==> src/rtl/fir_out_decimator.sv <==
// Keeps every DECIM-th fir_filter sample, requantises it to OUT_W bits with
// round half-up and saturation, and queues it in a small FIFO for a valid/ready consumer.
module fir_out_decimator #(
  parameter int IN_W  = 32,
  parameter int OUT_W = 16,
  parameter int SHIFT = 15,
  parameter int DECIM = 4,
  parameter int DEPTH = 8
) (
  input  logic                        clk,
  input  logic                        reset,
  input  logic                        in_valid,
  input  logic signed [IN_W-1:0]      in_data,
  output logic                        out_valid,
  input  logic                        out_ready,
  output logic signed [OUT_W-1:0]     out_data,
  output logic [$clog2(DEPTH):0]      fifo_level,
  output logic                        overflow,
  output logic [15:0]                 drop_count
);

  localparam int AW   = $clog2(DEPTH);
  localparam int PH_W = (DECIM > 1) ? $clog2(DECIM) : 1;
  localparam int RSH  = (SHIFT > 0) ? SHIFT - 1 : 0;
  localparam logic signed [IN_W:0] RND  = (SHIFT > 0) ? ((IN_W + 1)'(1) << RSH) : '0;
  localparam logic signed [IN_W:0] MAXV = {{(IN_W - OUT_W + 2){1'b0}}, {(OUT_W - 1){1'b1}}};
  localparam logic signed [IN_W:0] MINV = ~MAXV;
  localparam logic [AW:0]          FULL = (AW + 1)'(DEPTH);

  logic [PH_W-1:0]          r_phase;
  logic                     w_keep;
  logic signed [IN_W:0]     w_ext;
  logic signed [IN_W:0]     w_sum;
  logic signed [IN_W:0]     w_shr;
  logic signed [OUT_W-1:0]  w_sat;
  logic                     r_stg_valid;
  logic signed [OUT_W-1:0]  r_stg_data;
  logic signed [OUT_W-1:0]  r_mem [DEPTH];
  logic [AW-1:0]            r_wr;
  logic [AW-1:0]            r_rd;
  logic [AW:0]              r_level;
  logic signed [OUT_W-1:0]  r_hold;
  logic                     r_overflow;
  logic [15:0]              r_drop_count;
  logic                     w_full;
  logic                     w_pop;
  logic                     w_push;
  logic                     w_drop;

  assign w_keep = in_valid && (r_phase == '0);

  always_ff @(posedge clk) begin
    if (reset) begin
      r_phase <= '0;
    end else if (in_valid) begin
      r_phase <= (r_phase == PH_W'(DECIM - 1)) ? '0 : r_phase + 1'b1;
    end
  end

  // One extra bit of headroom keeps the rounding add from wrapping at full scale.
  assign w_ext = {in_data[IN_W-1], in_data};
  assign w_sum = w_ext + RND;
  assign w_shr = w_sum >>> SHIFT;

  always_comb begin
    w_sat = w_shr[OUT_W-1:0];
    if (w_shr > MAXV) begin
      w_sat = MAXV[OUT_W-1:0];
    end else if (w_shr < MINV) begin
      w_sat = MINV[OUT_W-1:0];
    end
  end

  always_ff @(posedge clk) begin
    if (reset) begin
      r_stg_valid <= 1'b0;
      r_stg_data  <= '0;
    end else begin
      r_stg_valid <= w_keep;
      if (w_keep) begin
        r_stg_data <= w_sat;
      end
    end
  end

  assign w_full = (r_level == FULL);
  assign w_pop  = out_valid && out_ready;
  assign w_push = r_stg_valid && (!w_full || w_pop);
  assign w_drop = r_stg_valid && w_full && !w_pop;

  always_ff @(posedge clk) begin
    if (w_push) begin
      r_mem[r_wr] <= r_stg_data;
    end
  end

  // Pointers wrap naturally because DEPTH is a power of two.
  always_ff @(posedge clk) begin
    if (reset) begin
      r_wr         <= '0;
      r_rd         <= '0;
      r_level      <= '0;
      r_hold       <= '0;
      r_overflow   <= 1'b0;
      r_drop_count <= '0;
    end else begin
      if (w_push) begin
        r_wr <= r_wr + 1'b1;
      end
      if (w_pop) begin
        r_rd   <= r_rd + 1'b1;
        r_hold <= r_mem[r_rd];
      end
      if (w_push && !w_pop) begin
        r_level <= r_level + 1'b1;
      end else if (w_pop && !w_push) begin
        r_level <= r_level - 1'b1;
      end
      if (w_drop) begin
        r_overflow <= 1'b1;
        if (r_drop_count != 16'hFFFF) begin
          r_drop_count <= r_drop_count + 16'd1;
        end
      end
    end
  end

  // When empty, out_data keeps showing the last sample handed downstream.
  assign out_valid  = (r_level != '0);
  assign out_data   = out_valid ? r_mem[r_rd] : r_hold;
  assign fifo_level = r_level;
  assign overflow   = r_overflow;
  assign drop_count = r_drop_count;

endmodule

==> config.mk <==
export PLATFORM = ihp-sg13g2
export DESIGN_NAME = fir_out_decimator
export DESIGN_NICKNAME = d
export VERILOG_FILES = /design/src/rtl/fir_out_decimator.sv
export SDC_FILE = /design/constraint.sdc
export NUM_CORES = 1
export LEC_CHECK = 0
export BUFFER_PORTS_ARGS = -buffer_cell sg13g2_buf_4
export CAP_MARGIN = 20
export CELL_PAD_IN_SITES_DETAIL_PLACEMENT = 0
export CELL_PAD_IN_SITES_GLOBAL_PLACEMENT = 1
export CORE_MARGIN = 20
export CORE_UTILIZATION = 38
export CTS_CLUSTER_SIZE = 5
export DETAILED_ROUTE_END_ITERATION = 10
export GPL_TIMING_DRIVEN = 0
export HOLD_SLACK_MARGIN = 0.03
export PLACE_DENSITY_LB_ADDON = 0.1
export SETUP_SLACK_MARGIN = 0.5
export SYNTH_ARGS = -nofsm -noshare
export SYNTH_HDL_FRONTEND = slang
export SYNTH_SLANG_ARGS = --single-unit
export TNS_END_PERCENT = 10
==> constraint.sdc <==
create_clock -name clk -period 2.3 [get_ports clk]
set_clock_uncertainty 0.05 [all_clocks]
set_input_delay 0.23 -clock clk [delete_from_list [all_inputs] [get_ports clk]]
set_output_delay 0.23 -clock clk [all_outputs]
set_load 0.05 [all_outputs]
==> ihp-sg13g2_excerpts/config.mk <==
# Some lines of ihp-sg13g2/config.mk
# The design's config.mk overrides what is set with ?=.
export DONT_USE_CELLS += \
sg13g2_lgcp_1 \
sg13g2_sighold \
sg13g2_slgcp_1 \
sg13g2_dfrbp_2
export CORE_MARGIN ?= 17.5
export PLACE_DENSITY ?= 0.65
export MIN_ROUTING_LAYER    ?= Metal2
export MAX_ROUTING_LAYER    ?= Metal5
==> ihp-sg13g2_excerpts/tech.lef <==
# Some lines of ihp-sg13g2/lef/sg13g2_tech.lef
LAYER Metal2
  TYPE ROUTING ;
  DIRECTION VERTICAL ;
  PITCH 0.48 ;
  WIDTH 0.20 ;
END Metal2
LAYER Metal3
  TYPE ROUTING ;
  DIRECTION HORIZONTAL ;
  PITCH 0.42 ;
  WIDTH 0.20 ;
END Metal3
LAYER Metal4
  TYPE ROUTING ;
  DIRECTION VERTICAL ;
  PITCH 0.48 ;
  WIDTH 0.20 ;
END Metal4
LAYER Metal5
  TYPE ROUTING ;
  DIRECTION HORIZONTAL ;
  PITCH 0.42 ;
  WIDTH 0.20 ;
END Metal5
# Some lines of ihp-sg13g2/lef/sg13g2_stdcell.lef
SITE CoreSite
  CLASS CORE ;
  SIZE 0.48 BY 3.78 ;
END CoreSite
==> ihp-sg13g2_excerpts/setRC.tcl <==
# Some lines of ihp-sg13g2/setRC.tcl
# Resistance in kohm and capacitance in pF, per um of wire. Final timing uses extracted values instead.
set_layer_rc -layer Metal2 -resistance 2.53519E-03 -capacitance 1.69121E-04
set_layer_rc -layer Metal3 -resistance 1.54329E-03 -capacitance 1.82832E-04
set_layer_rc -layer Metal4 -resistance 6.31424E-04 -capacitance 1.66454E-04
set_layer_rc -layer Metal5 -resistance 6.84051E-04 -capacitance 8.57431E-05
set_wire_rc -signal -resistance 2.07259E-03 -capacitance 1.73072E-04
set_wire_rc -clock -resistance 2.48603E-03 -capacitance 1.44812E-04
==> ihp-sg13g2_excerpts/cells.lib <==
/* An excerpt, not the whole library; the values are those that the flow read. Cells: for some kinds
   of gate, the type with the most instances after synthesis (run 1). Some cells of the worst setup
   path after layout (run 1) are included. Some of that path's arcs have their delay table, in full.
   The other tables are samples, cut to their first index points. Other cells, attributes and tables
   are omitted. */
/* ihp-sg13g2/lib/sg13g2_stdcell_typ_1p20V_25C.lib */
library (sg13g2_stdcell_typ_1p20V_25C) {
  delay_model : table_lookup;
  capacitive_load_unit (1,pf);
  leakage_power_unit : "1pW";
  time_unit : "1ns";
  voltage_unit : "1V";
  nom_temperature : 25;
  nom_voltage : 1.2;
  operating_conditions (sg13g2_stdcell_typ_1p20V_25C) {
    process : 1;
    temperature : 25;
    voltage : 1.2;
  }
  power_lut_template (POWER_7x7ds1) {
    variable_1 : input_transition_time;
    variable_2 : total_output_net_capacitance;
  }
  lu_table_template (TIMING_DELAY_7x7ds1) {
    variable_1 : input_net_transition;
    variable_2 : total_output_net_capacitance;
  }
  power_lut_template (passive_POWER_7x1ds1) {
    variable_1 : input_transition_time;
  }
  cell (sg13g2_buf_1) {
    area : 7.2576;
    cell_leakage_power : 110.317;
    pin (X) {
      direction : "output";
      function : "A";
    }
    pin (A) {
      direction : "input";
      capacitance : 0.00226339;
    }
  }
  cell (sg13g2_buf_8) {
    area : 23.5872;
    pin (X) {
      direction : "output";
      function : "A";
      timing () {
        related_pin : "A";
        timing_sense : positive_unate;
        timing_type : combinational;
        cell_rise (TIMING_DELAY_7x7ds1) {
          index_1 ("0.0186, 0.0966, 0.174, 0.3294, 0.6408, 1.263, 2.5074");
          index_2 ("0.001, 0.1872, 0.312, 0.5184, 0.864, 1.44, 2.4");
          values ( \
            "0.0558704, 0.128711, 0.172578, 0.244419, 0.365035, 0.565099, 0.898737", \
            "0.0936785, 0.167695, 0.211413, 0.283443, 0.403843, 0.604508, 0.938082", \
            "0.118276, 0.194256, 0.23788, 0.309986, 0.430223, 0.630608, 0.964049", \
            "0.153844, 0.234287, 0.277558, 0.348997, 0.468887, 0.668695, 1.00243", \
            "0.202884, 0.292883, 0.335451, 0.406911, 0.526009, 0.725633, 1.05896", \
            "0.269509, 0.377137, 0.419155, 0.489546, 0.608051, 0.806617, 1.13888", \
            "0.359444, 0.487487, 0.536873, 0.606497, 0.725066, 0.923544, 1.25452" \
          );
        }
      }
    }
    pin (A) {
      direction : "input";
      capacitance : 0.00856578;
    }
  }
  cell (sg13g2_dfrbpq_1) {
    area : 48.9888;
    cell_leakage_power : 510.516;
    pin (Q) {
      direction : "output";
      function : "IQ";
    }
    pin (CLK) {
      direction : "input";
      capacitance : 0.00276968;
      internal_power () {
        rise_power (passive_POWER_7x1ds1) {
          index_1 ("0.0186, 0.0966");
          values ( \
            "0.0110468, 0.0106605" \
          );
        }
      }
    }
    pin (D) {
      direction : "input";
      capacitance : 0.00141962;
    }
    pin (RESET_B) {
      direction : "input";
      capacitance : 0.00508666;
    }
    ff (IQ,IQN) {
      clear : "RESET_B'";
      clocked_on : "CLK";
      next_state : "D";
    }
  }
  cell (sg13g2_mux2_1) {
    area : 18.144;
    cell_leakage_power : 246.339;
    pin (X) {
      direction : "output";
      function : "(!S*A0)+(S*A1)";
      timing () {
        related_pin : "A0";
        timing_sense : positive_unate;
        timing_type : combinational;
        cell_fall (TIMING_DELAY_7x7ds1) {
          index_1 ("0.0186, 0.0966, 0.174, 0.3294, 0.6408, 1.263, 2.5074");
          index_2 ("0.001, 0.0234, 0.039, 0.0648, 0.108, 0.18, 0.3");
          values ( \
            "0.0971854, 0.171616, 0.209093, 0.267538, 0.363944, 0.523848, 0.790087", \
            "0.128783, 0.204304, 0.241968, 0.300432, 0.396833, 0.557041, 0.823281", \
            "0.152721, 0.23051, 0.268471, 0.327405, 0.423886, 0.583899, 0.850116", \
            "0.188436, 0.271403, 0.310242, 0.369712, 0.466601, 0.626813, 0.893201", \
            "0.238917, 0.332161, 0.371955, 0.432103, 0.529344, 0.689808, 0.956511", \
            "0.307178, 0.415934, 0.45792, 0.520382, 0.617178, 0.778138, 1.04525", \
            "0.401057, 0.532151, 0.580746, 0.646987, 0.747363, 0.908586, 1.17439" \
          );
        }
      }
      internal_power () {
        related_pin : "S";
        rise_power (POWER_7x7ds1) {
          index_1 ("0.0186, 0.0966, 0.174");
          index_2 ("0.001, 0.0234, 0.039");
          values ( \
            "0.00907677, 0.00945737, 0.00948487", \
            "0.00898543, 0.00934673, 0.00940513", \
            "0.00895423, 0.00924473, 0.00930633" \
          );
        }
      }
    }
    pin (A0) {
      direction : "input";
      capacitance : 0.00278055;
    }
    pin (A1) {
      direction : "input";
      capacitance : 0.00288461;
    }
    pin (S) {
      direction : "input";
      capacitance : 0.00505031;
    }
  }
  cell (sg13g2_nor2_1) {
    area : 7.2576;
    cell_leakage_power : 82.9235;
    pin (Y) {
      direction : "output";
      function : "!(A+B)";
    }
    pin (A) {
      direction : "input";
      capacitance : 0.00304068;
    }
    pin (B) {
      direction : "input";
      capacitance : 0.00291906;
    }
  }
}
After elaboration in Yosys (flattened, before gate mapping) --
Memory sizes are Yosys's and may differ from the RTL's. A register that Yosys moved wholly into a read port is not among the register bits. Index checks and enable logic that the tools add are counted.
Cells by class: $add $sub $neg 7, $lt $le $gt $ge 2, eq/ne operators 3, mux-type cells 10, reductions and logical operators 15
Operators with widths (number):
- 2-to-1 mux 16 bit | 3
- adder 32 x 16 -> 33 bit, second input constant | 1
- greater-than comparator 18 x 16 -> 1 bit, second input constant | 1
- < comparator 18 x 16 -> 1 bit, second input constant | 1
- adder 16 x 1 -> 16 bit, second input constant | 1
- inequality test 16 bit, second input constant | 1
- 2-to-1 mux 4 bit | 2
- logical AND 1 bit | 7
- adder 3 x 1 -> 3 bit, second input constant | 2
- 2-to-1 mux 3 bit | 2
- adder 4 x 1 -> 4 bit, second input constant | 1
- equality test 4 bit, second input constant | 1
- nonzero test 4 bit | 1
- subtractor 4 x 1 -> 4 bit, second input constant | 1
- logical NOT 1 bit | 3
- adder 2 x 1 -> 2 bit, second input constant | 1
- equality test 2 bit, second input constant | 1
- logical NOT 2 bit | 1
- 2-to-1 mux 1 bit | 2
- 2-to-1 mux 2 bit | 1
- AND reduction 2 bit | 1
- nonzero test 2 bit | 1
- logical OR 1 bit | 1
Storage, ports and cells: register bits 62, RAM bits 128, logic and storage cells 47, memories kept 1
Memory list:
- r_mem | depth 8, width 16, rd ports 1, clocked after memory_dff 1, wr ports 1, RTL line 38 | logic signed [OUT_W-1:0] r_mem [DEPTH];

Depth between registers and ports, before layout --
Gate-level depths: netlist (run 1).
depth after elaboration 8, mapped depth 9, gate-level depth less buffers 5

Least setup slack after synthesis (run 1) --
Ideal clock, no wire load.
kind reg-to-output, start reg r_level[0] (netlist: fifo_level[0]), end out out_data[10], arrival time 1.438 ns, setup slack 0.582 ns, cell stages (with the launch flop) 6, cell sequence dfrbpq_1 > buf_2 > nor4_2 > inv_1 > buf_1 > mux2_1
Between the ends: longest elaborated chain between the ends 2
RTL lines:
- start, declared | RTL line 41 | logic [AW:0] r_level;
- start signal, assigned | RTL line 115 | r_level <= r_level + 1'b1;
- start signal, assigned | RTL line 117 | r_level <= r_level - 1'b1;
- nonzero test 4 bit | RTL line 129 | assign out_valid = (r_level != '0);
- net out_valid | RTL line 14 | output logic out_valid,
- 2-to-1 mux 16 bit | RTL line 130 | assign out_data = out_valid ? r_mem[r_rd] : r_hold;
- end, declared | RTL line 16 | output logic signed [OUT_W-1:0] out_data,
The timed path passes the listed nets, and every way through them passes these cells.

The excerpt's cells in the synthesized netlist (run 1) --
Instances and area:
- dfrbpq_1 | number 193, area 9454.8 µm²
- mux2_1 | number 161, area 2921.2 µm²
- nor2_1 | number 68, area 493.5 µm²
- buf_1 | number 46, area 333.8 µm²
- buf_8 | number 6, area 141.5 µm²
- other types (30) | number 270, area 3688.6 µm²
- total | number 744, area 17033.5 µm²

Worst setup path after layout (run 1), arc by arc --
Loads are pin plus wire capacitance. Wire resistance can move a delay away from a plain table lookup.
Start of the path: kind reg-to-output, clock arrival at the launching flip-flop 0.3692 ns
Arc by arc:
- dfrbpq_1 | arc CLK -> Q, edges rise -> rise, input wire delay 0.0000 ns, slew at the input 0.0264 ns, load 0.0091 pF, arc delay 0.1837 ns
- buf_8 | arc A -> X, edges rise -> rise, input wire delay 0.0000 ns, slew at the input 0.0467 ns, load 0.0714 pF, arc delay 0.0960 ns
- buf_16 | arc A -> X, edges rise -> rise, input wire delay 0.0026 ns, slew at the input 0.0483 ns, load 0.0253 pF, arc delay 0.0751 ns
- buf_16 | arc A -> X, edges rise -> rise, input wire delay 0.0004 ns, slew at the input 0.0215 ns, load 0.1099 pF, arc delay 0.0765 ns
- mux4_1 | arc S0 -> X, edges rise -> fall, input wire delay 0.0014 ns, slew at the input 0.0400 ns, load 0.0184 pF, arc delay 0.2681 ns
- mux2_1 | arc A0 -> X, edges fall -> fall, input wire delay 0.0005 ns, slew at the input 0.0877 ns, load 0.0184 pF, arc delay 0.1834 ns
- mux2_1 | arc A1 -> X, edges fall -> fall, input wire delay 0.0005 ns, slew at the input 0.0815 ns, load 0.0046 pF, arc delay 0.1348 ns
- buf_4 | arc A -> X, edges fall -> fall, input wire delay 0.0000 ns, slew at the input 0.0401 ns, load 0.0564 pF, arc delay 0.1105 ns
At the end point: arrival time 1.5041 ns, data required time 2.0200 ns, setup slack 0.5159 ns

==> PnR_summary.wiki, run 1 <==
{| class="wikitable"
! Metric !! Value
|-
| Worst Hold Margin || roughly 60 ps
|-
| Cell count after synthesis || between 700 and 800
|-
| Cell breakdown of the critical path || buf_8 -> buf_16 -> buf_16 -> mux4_1 -> mux2_1 -> mux2_1 -> buf_4
|-
| Most used cells in the layout excluding fill and tap cells || dfrbpq_1 (193), tiehi (193), mux2_1 (158)
|-
| Aggregate negative setup slack || 0 ps
|-
| Type of the most critical hold path || in -> reg
|-
| Maximum level of the CTS H-tree || 5
|-
| Detailed-route wire length per cell || approximately 29 um
|-
| Starting density of the core || 0.388
|-
| Well-tap cell count || 0
|-
| Number of global-route vias before repair || 6838
|-
| Ant. Diodes || 0
|-
| Worst EP required || 2020 ps
|-
| Fraction of final layout cells sized beyond drive strength 1 || 0.152
|-
| Number of sinks on the clock net || ~190
|-
| CP delay by family, top || multiplexers
|-
| Seq cells post-synth || 193
|-
| Buf/Inv on CP || 4
|-
| Cell area after synthesis || 0.0170 sq mm
|-
| Critical Path Source Type || flop
|-
| Pre-CTS setup slack || 307 ps
|-
| Vias after detailed routing || between 6000 and 7000
|-
| Detailed-route wire length || around 32000 um
|-
| Total power || between 9000 and 10000 uW
|-
| Count of final max-slew check failures || 0
|-
| Antenna violations before repair || 0
|-
| Count of synthesis-stage warnings from yosys || 1
|-
| GR Overflow Total || 0
|-
| Die X-Extent || around 250 um
|-
| Area taken by flip-flops and latches || between 0.009 and 0.01 sq mm
|-
| Post-route antenna net violation count || 0
|-
| Number of max-cap violations || 0
|-
| Proportion of synthesized chip area in sequential cells || 0.555
|-
| Setup repair after global routing missed its margin || yes
|-
| Net count, final || between 1000 and 1500
|-
| Final Hold Fails || 0
|-
| Type of element capturing the critical path || output port
|-
| CTS Buf Count || 49
|-
| Routed Metal4 length || roughly 180 um
|-
| Count of routing violations after the opening detailed-route iteration || 209
|-
| Total routing resource utilization after global routing || 0.0694
|-
| Leakage component of the power || around 1.5 uW
|-
| Weighted congestion reported at the end of routability-driven placement || between 0.5 and 0.6
|-
| Endpoints failing setup || 0
|-
| Largest stage delay on the critical path || roughly 270 ps
|-
| Maximum number of buffers from clock root to sink || 3
|-
| TritonCTS clock tree || done
|-
| Post-layout instance count excluding filler cells || approximately 1100
|-
| Critical Path Slowest Stage Cell || mux4_1
|-
| Fraction of Metal3 tracks used by global routing || 0.132
|-
| Data arrival at the endpoint of the critical path || around 1500 ps
|-
| Insertion delay to the later sink of the worst-skew pair || about 370 ps
|-
| P per Cell Area || roughly 450 mW/mm^2
|-
| Crit share post-route || 0.776
|-
| GR Metal2 Demand/Resource || 0.146
|-
| Area occupied by multi-input gates || approximately 0.0068 sq mm
|-
| Std-Cell Core Area || 0.0439 sq mm
|-
| Outcome || finished, violations left
|-
| Pin count of the biggest net entering global routing || 17
|-
| Wire length on Metal2 || 15300 um
|-
| Full die area || roughly 0.063 sq mm
|-
| Highest achievable clock rate || approximately 0.56 GHz
|-
| Site row count || 55
|-
| Crit-path max FO || 8
|-
| Worst IR Drop VDD || slightly below 6000 uV
|-
| Distinct cell type count after synthesis || 35
|-
| Total of fill cells in the finished design || 2471
|-
| Measured slew at the worst slew-check pin || roughly 320 ps
|-
| Metal4 usage in global routing || 0
|-
| Metal3 Routed Length || around 17000 um
|-
| Violated checks || max-fanout violations
|-
| Post-DP HPWL || around 25000 um
|-
| Post-synthesis area per instance || 22.9 sq um
|-
| I/O pin total || 74
|-
| Layout area overhead || 26.6%
|-
| Routing layer with the top usage in global route || Metal2
|-
| Pins over their fanout limit || 1
|-
| Height of the die || around 250 um
|-
| Slew Limit Headroom || 0.873
|-
| Root buffer cell || buf_8
|-
| First-pass GRT wire length || 48800 um
|-
| PortBufs || 58
|-
| DRC violation count after routing || 0
|-
| Number of optimization iterations in the first detailed-route pass || 4
|-
| Vias per inst || roughly 5.5
|-
| Register clock-pin slew on the reported worst setup and hold paths || about 30 ps
|-
| Final worst path period need || approximately 1800 ps
|-
| Setup slack of the critical path after layout || slightly above 500 ps
|-
| Cells after DPL || between 1000 and 1500
|-
| Classification of the worst setup path || reg -> out
|}
## worst min-delay path, cell delays in order
cell and delay (ps):
buf_4 60, xor2_1 60, nand2_1 40, a221oi_1 60
## synthesized netlist by cell type, drive strengths merged
| library cell | instances | area share |
|---|---|---|
| a21o | 4 | 0.0030 |
| a21oi | 8 | 0.0046 |
| a221oi | 16 | 0.014 |
| a22oi | 1 | 0.00064 |
| and2 | 5 | 0.0027 |
| and3 | 5 | 0.0037 |
| and4 | 6 | 0.0051 |
| buf | 72 | 0.040 |
| dfrbpq | 193 | 0.56 |
| inv | 25 | 0.0080 |
| mux2 | 161 | 0.17 |
| mux4 | 32 | 0.072 |
| nand2 | 18 | 0.0079 |
| nand2b | 14 | 0.0075 |
| nand3 | 13 | 0.0069 |
| nand3b | 3 | 0.0022 |
| nand4 | 14 | 0.0089 |
| nor2 | 69 | 0.030 |
| nor2b | 8 | 0.0047 |
| nor3 | 29 | 0.015 |
| nor4 | 9 | 0.0070 |
| o21ai | 3 | 0.0016 |
| or2 | 3 | 0.0016 |
| or3 | 1 | 0.00075 |
| tiehi | 1 | 0.00043 |
| xnor2 | 14 | 0.012 |
| xor2 | 17 | 0.014 |
## timing repair
item                                    4_1_cts  5_1_grt
pin swaps                                     1        1
setup buffers                                 6        0
endpoints found under the setup margin       56       80
resized for setup                            50        6
endpoints found under the hold margin         3        1
hold buffers                                  2        1
cloned                                        0        0
## cell type report
| class | count | share of cell area |
|---|---|---|
| inverters | 25 | 0.00656 |
| repair buffers | 115 | 0.0693 |
| clock buffers | 49 | 0.0698 |
| clock inverters | 1 | 0.000252 |
| plain buffers | 72 | 0.0368 |
| flip-flops and latches | 193 | 0.439 |
| tie cells | 193 | 0.0650 |
| multi-input cells | 453 | 0.314 |
## report_power, final
group | switching [uW] | internal (uW)
sequential | 87.0 | 4950
combinational | 875 | 786
clock | 1030 | 2070
## state kept, by name, summed over array words and instances, names as in the netlist, named ones only
register     flops
r_hold          16
overflow         1
r_rd             3
r_mem          128
drop_count      16
r_phase          2
r_wr             3
r_stg_valid      1
fifo_level       4
r_stg_data      16
## routing by layer
layer   share of wire  up-vias
Metal1              -     3337
Metal2           0.48     2653
Metal3           0.52       32
Metal4         0.0057        0
Metal5              0        -
## stage by stage
stage | area, sq um | util
after floorplan | 18400 | -
after global placement | 19300 | 0.439
after detailed placement | 19600 | 0.447
after CTS | 21500 | 0.490
after global routing | 21600 | 0.491
final | 21600 | 0.491
## final timing paths
path	startpoint	to	slack [ps]	cells after the start
worst min-delay path	in_data[27]	r_stg_data[12]	60	4
worst max-delay path	flop	out_data[3]	520	7
worst min register to register	r_hold[1]	r_hold[1]	260	2
worst max register to register	fifo_level[1]	r_mem[4][8]	520	10
## cells by family after synthesis
logic type / share of synthesized area
and+or+nand+nor: 0.104
muxes: 0.243
DFF: 0.555
buffers and inverters: 0.0475
AOI/OAI and AO/OA: 0.0234
xor gates and xnor gates: 0.0264
other: 0.000426
(Power assumes the default switching activity.)
==> inputs of run 2 (changes only) <==
--- a/config.mk
+++ b/config.mk
@@ -5,6 +5,7 @@
 export SDC_FILE = /design/constraint.sdc
 export NUM_CORES = 1
 export LEC_CHECK = 0
+export ABC_AREA = 1
 export BUFFER_PORTS_ARGS = -buffer_cell sg13g2_buf_4
 export CAP_MARGIN = 20
 export CELL_PAD_IN_SITES_DETAIL_PLACEMENT = 0
==> constraint.sdc (replaced) <==
create_clock -name clk -period 1.7 [get_ports clk]
set_clock_uncertainty 0.05 [all_clocks]
set_input_delay 0.17 -clock clk [delete_from_list [all_inputs] [get_ports clk]]
set_output_delay 0.17 -clock clk [all_outputs]
set_load 0.05 [all_outputs]
==> run 2 against run 1 <==
Net effect: the flow finishes with violations (max-fanout violations, negative setup slack); setup slack worse by 760 ps; wire length up 23%; synthesized cell count is 44% higher; clock-buffer cell count is 2 higher; sequential power increased by 42%; non-clock buffer count increased by 124; first-iteration DRC count up 75%; global-route usage grew 1.4 points; combinational power rose to 2.7 times the previous value; critical path type is now reg -> reg; highest routed layer unchanged.
==> PnR_summary.wiki, run 2 <==
{| class="wikitable"
! Metric !! Value
|-
| Outcome || finished, violations left
|-
| Violated checks || max-fanout violations, negative setup slack
|-
| Pins over their fanout limit || 1 (unchanged)
|-
| Die X-Extent || 251 um (-0.46%)
|-
| Pin count of the biggest net entering global routing || 17 (unchanged)
|-
| Worst Hold Margin || 56.1 ps (-3.17 ps)
|-
| Type of element capturing the critical path || flop
|-
| Final worst path period need || 1950 ps
|-
| Maximum number of buffers from clock root to sink || 3 (unchanged)
|-
| Leading area contributor after synthesis || dfrbpq_1
|-
| Site row count || 54 (-1.8%)
|-
| Largest stage delay on the critical path || 190 ps (-80 ps)
|-
| CP delay by family, top || buffers and inverters
|-
| Layout area overhead || 50.7%
|-
| Antenna violations before repair || 0 (unchanged)
|-
| Root buffer cell || buf_8
|-
| Number of global-route vias before repair || 8542 (+25%)
|-
| Measured slew at the worst slew-check pin || 288 ps (-30.6 ps)
|-
| Most common library cell in the layout ignoring fill and taps || o21ai_1
|-
| DRC violation count after routing || 0 (unchanged)
|-
| TritonCTS clock tree || done
|-
| Vias per inst || 5.42 (-0.89%)
|-
| Distinct cell type count after synthesis || 24 (-31%)
|-
| CTS Buf Count || 49 (unchanged)
|-
| Flip-flop count of the largest register, all copies and words added || 128 (unchanged)
|-
| Worst IR Drop VDD || 20500 uV (+250%)
|-
| Seq cells post-synth || 193 (unchanged)
|-
| Crit share post-route || 1.15
|-
| Slew Limit Headroom || 0.885 (+0.0122)
|-
| Vias after detailed routing || 8435 (+40%)
|-
| Crit path top cell by count || buf_1
|-
| Well-tap cell count || 0 (unchanged)
|-
| Count of final max-slew check failures || 0 (unchanged)
|-
| Cell count after synthesis || 1075 (+44%)
|-
| Post-DP HPWL || 29100 um (+18%)
|-
| PortBufs || 58 (unchanged)
|-
| Pre-CTS setup slack || -729 ps (-1040 ps)
|-
| Aggregate negative setup slack || -2820 ps (-2820 ps)
|-
| Std-Cell Core Area || 0.0429 sq mm (-2.3%)
|-
| Largest cells by area after synthesis || dfrbpq_1 (56%), o21ai_1 (14%), nand2_1 (7.3%), a21oi_1 (4.5%), buf_1 (3.1%)
|-
| P per Cell Area || 626 mW/mm^2 (+38%)
|-
| Detailed-route wire length || 39600 um (+23%)
|-
| Cell breakdown of the critical path || buf_8 -> inv_8 -> buf_16 -> buf_16 -> buf_16 -> buf_16 -> o21ai_1 -> nand3_1 -> o21ai_1 -> buf_1 -> buf_1 -> buf_1 -> buf_1 -> buf_1 -> buf_1 -> buf_1 -> buf_1 -> buf_1 -> buf_1 -> a21oi_2
|-
| Endpoints failing setup || 19 (+19)
|-
| Data arrival at the endpoint of the critical path || 2150 ps (+650 ps)
|-
| Total routing resource utilization after global routing || 0.0833 (+0.0139)
|-
| Worst reg2reg setup slack || -250 ps (-760 ps)
|-
| Buf/Inv on CP || 16 (+12)
|-
| Cell area after synthesis || 0.0168 sq mm (-1.1%)
|-
| Number of sinks on the clock net || 193 (unchanged)
|-
| Post-synthesis area per instance || 15.7 sq um (-32%)
|-
| Cell Area, Placed || 0.0196 sq mm (+0.13%)
|-
| Number of max-cap violations || 0 (unchanged)
|-
| Number of optimization iterations in the first detailed-route pass || 4 (unchanged)
|-
| Full die area || 0.0628 sq mm (-0.92%)
|-
| Leakage component of the power || 1.30 uW (-15%)
|-
| Detailed-route wire length per cell || 25.4 um (-13%)
|-
| First-pass GRT wire length || 59500 um (+22%)
|-
| Most frequent cell after synthesis || o21ai_1
|-
| Register clock-pin slew on the reported worst setup and hold paths || 30 ps (about the same)
|-
| Total power || 15900 uW (+62%)
|-
| Worst EP required || 1900 ps (-120 ps)
|-
| Proportion of synthesized chip area in sequential cells || 0.561 (+0.00616)
|-
| Fraction of final layout cells sized beyond drive strength 1 || 0.286 (+0.134)
|-
| Highest achievable clock rate || between 0.5 and 0.6 GHz
|-
| Net count, final || 1591 (+40%)
|-
| Type of the most critical hold path || in -> reg
|-
| Classification of the worst setup path || reg -> reg
|-
| Maximum level of the CTS H-tree || 5 (unchanged)
|-
| Crit-path max FO || 7 (-1)
|-
| GR Overflow Total || 0 (unchanged)
|-
| Final Hold Fails || 0 (unchanged)
|-
| Height of the die || 251 um (-0.46%)
|-
| Insertion delay to the later sink of the worst-skew pair || 380 ps (about the same)
|-
| Critical Path Slowest Stage Cell || dfrbpq_1
|-
| Setup repair after global routing missed its margin || yes
|-
| Post-synth top area share || 0.561 (+0.00616)
|-
| Setup slack of the critical path after layout || -249 ps (-765 ps)
|-
| Most used cells in the layout excluding fill and tap cells || o21ai_1 (252), tiehi (193), dfrbpq_1 (190)
|-
| Starting density of the core || 0.393 (+0.00463)
|-
| Count of synthesis-stage warnings from yosys || 1 (unchanged)
|-
| Final design instance area without fill || 0.0254 sq mm (+18%)
|-
| I/O pin total || 74 (unchanged)
|-
| Critical Path Source Type || flop
|-
| Prevailing post-synth register cell || dfrbpq_1
|-
| Post-route antenna net violation count || 0 (unchanged)
|-
| Commonest cells in the synthesized netlist || o21ai_1 (252), dfrbpq_1 (193), nand2_1 (170)
|-
| Count of routing violations after the opening detailed-route iteration || 365 (+75%)
|-
| Weighted congestion reported at the end of routability-driven placement || 0.502 (-1.3%)
|-
| Ant. Diodes || 0 (unchanged)
|-
| Largest register by flop count || r_mem
|}
run 2: power by group:
group          internal [uW]  switching, uW
logic                   2050           2510
registers               6910            205
clock network           2810           1410
run 2: per-layer routing:
layer | up-vias | wire length [um] | global-route usage
Metal1 | 4504 | - | -
Metal2 | 3783 | 20700 | 0.202
Metal3 | 148 | 17500 | 0.136
Metal4 | 0 | 1400 | 0.00237
Metal5 | - | 0 | 0
run 2: through the flow:
stage	util	std cells
floorplan	-	1267
global placement	0.447	1325
detailed placement	0.458	1388
CTS	0.569	1537
global route	0.592	1556
finish	0.592	1556
run 2: logic make-up (layout without fill, tap and decap cells):
family	Yosys count	after routing	share of synthesized area
AO/OA/AOI/OAI	347	347	0.190
XOR/XNOR	12	12	0.0103
buffers and inverters	157	446	0.0629
flip-flops	193	193	0.561
other	1	193	0.000431
AND/OR/NAND/NOR	365	365	0.175
run 2: path summary, 6_finish.rpt:
path	from	endpoint	depth (start not counted)
worst max register to register	flop	r_hold[1]	20
worst min-delay path	in_data[30]	r_stg_data[15]	4
worst min register to register	r_mem[6][3]	r_mem[6][3]	2
worst max-delay path	flop	r_hold[1]	20
run 2: worst reg2reg max path, stage by stage, from the launching register on:
cell,delay (ps)
dfrbpq_1,190
buf_8,90
inv_8,40
buf_16,70
buf_16,80
buf_16,70
buf_16,70
o21ai_1,110
nand3_1,170
o21ai_1,150
buf_1,120
buf_1,70
buf_1,70
buf_1,60
buf_1,70
buf_1,70
buf_1,60
buf_1,60
buf_1,60
buf_1,70
a21oi_2,50
run 2: timing repair:
action	in CTS	in global routing
resized for setup	372	110
setup endpoints to repair	203	202
hold buffers	17	0
endpoints found under the hold margin	16	0
pin swaps	76	76
setup buffers	80	19
run 2: layout make-up:
class	count	area, sq um
Fill cell	2240	17500
Timing Repair Buffer	237	4020
Sequential cell	193	9460
Clock buffer	51	1520
Multi-Input combinational cell	724	7050
Tie cell	193	1400
Buffer	74	1420
Clock inverter	1	5.44
Inverter	83	506
==> inputs of run 3 (changes only) <==
--- a/config.mk
+++ b/config.mk
@@ -12,6 +12,7 @@
 export CELL_PAD_IN_SITES_GLOBAL_PLACEMENT = 1
 export CORE_MARGIN = 20
 export CORE_UTILIZATION = 38
+export CTS_BUF_LIST = sg13g2_buf_4 sg13g2_buf_8
 export CTS_CLUSTER_SIZE = 5
 export DETAILED_ROUTE_END_ITERATION = 10
 export GPL_TIMING_DRIVEN = 0
==> run 3 against run 2 <==
Net effect: the run still ends with max-fanout violations, negative setup slack unresolved; combinational power fell by 1%; global-route usage barely moved; clock power down 19%; setup slack better by 42 ps; wire length decreased by 0.99%; sequential cell count did not move; largest power group unchanged.
==> PnR_summary.wiki, run 3 (synthesis gave the netlist of run 2 again) <==
{| class="wikitable"
! Metric !! Value
|-
| Outcome || finished, violations left
|-
| Detailed-route wire length per cell || 25.4 um (-0.29%)
|-
| Number of global-route vias before repair || 8466 (-0.89%)
|-
| Leakage component of the power || 1.32 uW (+1.4%)
|-
| Worst reg2reg setup slack || -210 ps (+40 ps)
|-
| Starting density of the core || 0.393 (unchanged)
|-
| Post-DP HPWL || 29100 um (unchanged)
|-
| CTS Buf Count || 49 (unchanged)
|-
| Register clock-pin slew on the reported worst setup and hold paths || 30 ps (about the same)
|-
| Well-tap cell count || 0 (unchanged)
|-
| TritonCTS clock tree || done
|-
| Power Internal || 11000 uW (-6.2%)
|-
| Vias after detailed routing || 8365 (-0.83%)
|-
| Type of the most critical hold path || in -> reg
|-
| Most used cells in the layout excluding fill and tap cells || o21ai_1 (252), tiehi (193), dfrbpq_1 (190)
|-
| Weighted congestion reported at the end of routability-driven placement || 0.502 (unchanged)
|-
| Measured slew at the worst slew-check pin || 289 ps (+1.34 ps)
|-
| Portion of total power attributed to the clock network || 0.227 (-0.038)
|-
| Critical Path Source Type || flop
|-
| First-pass GRT wire length || 59000 um (-0.79%)
|-
| Count of routing violations after the opening detailed-route iteration || 376 (+3.0%)
|-
| Die X-Extent || 251 um (unchanged)
|-
| Number of optimization iterations in the first detailed-route pass || 4 (unchanged)
|-
| Crit-path max FO || 6 (-1)
|-
| Post-route antenna net violation count || 0 (unchanged)
|-
| Aggregate negative setup slack || -2210 ps (+607 ps)
|-
| PortBufs || 58 (unchanged)
|-
| Setup repair after global routing missed its margin || yes
|-
| Data arrival at the endpoint of the critical path || 2040 ps (-110 ps)
|-
| Violated checks || max-fanout violations, negative setup slack
|-
| Count of final max-slew check failures || 0 (unchanged)
|-
| Net switching power || 3990 uW (-3.2%)
|-
| Crit share post-route || 1.12 (-0.0247)
|-
| Detailed-route wire length || 39200 um (-0.99%)
|-
| Ant. Diodes || 0 (unchanged)
|-
| Layout area overhead || 46.7%
|-
| Fraction of final layout cells sized beyond drive strength 1 || 0.277 (-0.00897)
|-
| Comb pwr share || 0.299 (+0.012)
|-
| Maximum level of the CTS H-tree || 5 (unchanged)
|-
| Antenna violations before repair || 0 (unchanged)
|-
| Number of sinks on the clock net || 193 (unchanged)
|-
| Classification of the worst setup path || reg -> reg
|-
| Worst r2r dst || r_hold[1]
|-
| Pins over their fanout limit || 1 (unchanged)
|-
| Worst Hold Margin || 63.9 ps (+7.86 ps)
|-
| Most common library cell in the layout ignoring fill and taps || o21ai_1
|-
| Slew Limit Headroom || 0.885 (about the same)
|-
| GR Overflow Total || 0 (unchanged)
|-
| Number of max-cap violations || 0 (unchanged)
|-
| Worst IR Drop VDD || 21500 uV (+4.9%)
|-
| Net count, final || 1580 (-0.69%)
|-
| Vias per inst || 5.41 (-0.12%)
|-
| Switching power share of the total || 0.266 (+0.00613)
|-
| Height of the die || 251 um (unchanged)
|-
| Final Hold Fails || 0 (unchanged)
|-
| Site row count || 54 (unchanged)
|-
| Maximum number of buffers from clock root to sink || 3 (unchanged)
|-
| Full die area || 0.0628 sq mm (unchanged)
|-
| Std-Cell Core Area || 0.0429 sq mm (unchanged)
|-
| Worst EP required || 1830 ps (-70 ps)
|-
| Endpoints failing setup || 19 (unchanged)
|-
| R2R cell count || 20 (unchanged)
|-
| Critical Path Sink || r_hold[1]
|-
| P per Cell Area || 608 mW/mm^2 (-2.9%)
|-
| Seq pwr share || 0.473 (+0.025)
|-
| Type of element capturing the critical path || flop
|-
| Final worst path period need || 1910 ps (-41.9 ps)
|-
| Total routing resource utilization after global routing || 0.0828 (-0.000493)
|-
| Pin count of the biggest net entering global routing || 17 (unchanged)
|-
| Flip-flop count of the largest register, all copies and words added || 128 (unchanged)
|-
| DRC violation count after routing || 0 (unchanged)
|-
| I/O pin total || 74 (unchanged)
|-
| Root buffer cell || buf_8
|-
| Highest achievable clock rate || 0.524 GHz (+2.2%)
|-
| Setup slack of the critical path after layout || -207 ps (+41.9 ps)
|-
| Largest register by flop count || r_mem
|-
| Insertion delay to the later sink of the worst-skew pair || 310 ps (-70 ps)
|}
run 3: how the worst min path moves through the flow:
stage / start / to / slack (ps) / cells past startpoint
2_1_floorplan: r_rd[2] / flop / 210 / 1
3_3_place_gp: r_mem[6][5] / r_mem[6][5] / 220 / 2
3_5_place_dp: r_mem[6][5] / r_mem[6][5] / 230 / 2
4_1_cts: in_data[23] / r_stg_data[8] / 30 / 4
5_1_grt: in_data[24] / r_stg_data[9] / 30 / 5
6_report: in_data[24] / r_stg_data[9] / 60 / 5
run 3: repair_timing:
action / CTS / global route
endpoints found under the setup margin: 203 / 204
hold buffers: 5 / 1
setup buffers: 77 / 22
resized for setup: 387 / 69
pin swaps: 85 / 85
endpoints found under the hold margin: 6 / 1
run 3: power by group through the flow:
| stage | logic, uW | registers (uW) | clock network (uW) |
|---|---|---|---|
| finish | 4500 | 7120 | 3410 |
| global route | 4860 | 7150 | 3660 |
| CTS | 4220 | 7110 | 3460 |
| detailed placement | 3270 | 7140 | 0 |
| global placement | 3160 | 7130 | 0 |
| floorplan | 2020 | 7160 | 0 |
run 3: stage by stage:
| stage | util | total power (uW) | instance area [sq um] | instances | setup WS [ps] |
|---|---|---|---|---|---|
| floorplan | - | 9180 | 18300 | 1267 | -56.6 |
| finish | 0.576 | 15000 | 24700 | 1545 | -207 |
| CTS | 0.559 | 14800 | 24000 | 1522 | -124 |
| global placement | 0.447 | 10300 | 19200 | 1325 | -530 |
| global route | 0.576 | 15700 | 24700 | 1545 | -336 |
| detailed placement | 0.458 | 10400 | 19600 | 1388 | -729 |
run 3: layout make-up:
type	count	area (sq um)
inverter	83	501
buffer	74	1390
fill	2310	18200
multi-input combinational	724	7010
sequential	193	9460
clock inverter	3	16.3
timing repair buffer	226	3780
tie	193	1400
clock buffer	49	1160
run 3: critical path, stage by stage (launching register included):
cell	delay, ps
dfrbpq_1	190
buf_8	90
inv_8	30
buf_16	70
buf_16	70
buf_16	70
buf_16	70
buf_1	60
o21ai_1	100
nand3_1	170
o21ai_1	130
buf_1	120
buf_1	60
buf_1	60
buf_1	70
buf_1	60
buf_1	60
buf_1	60
buf_1	60
buf_1	70
a21oi_2	50
run 3: routing by layer:
layer / wire, um / GRT usage / share of wire
Metal5: 16 / 0 / 0.00041
Metal4: 1460 / 0.00328 / 0.037
Metal3: 17300 / 0.136 / 0.44
Metal2: 20400 / 0.199 / 0.52
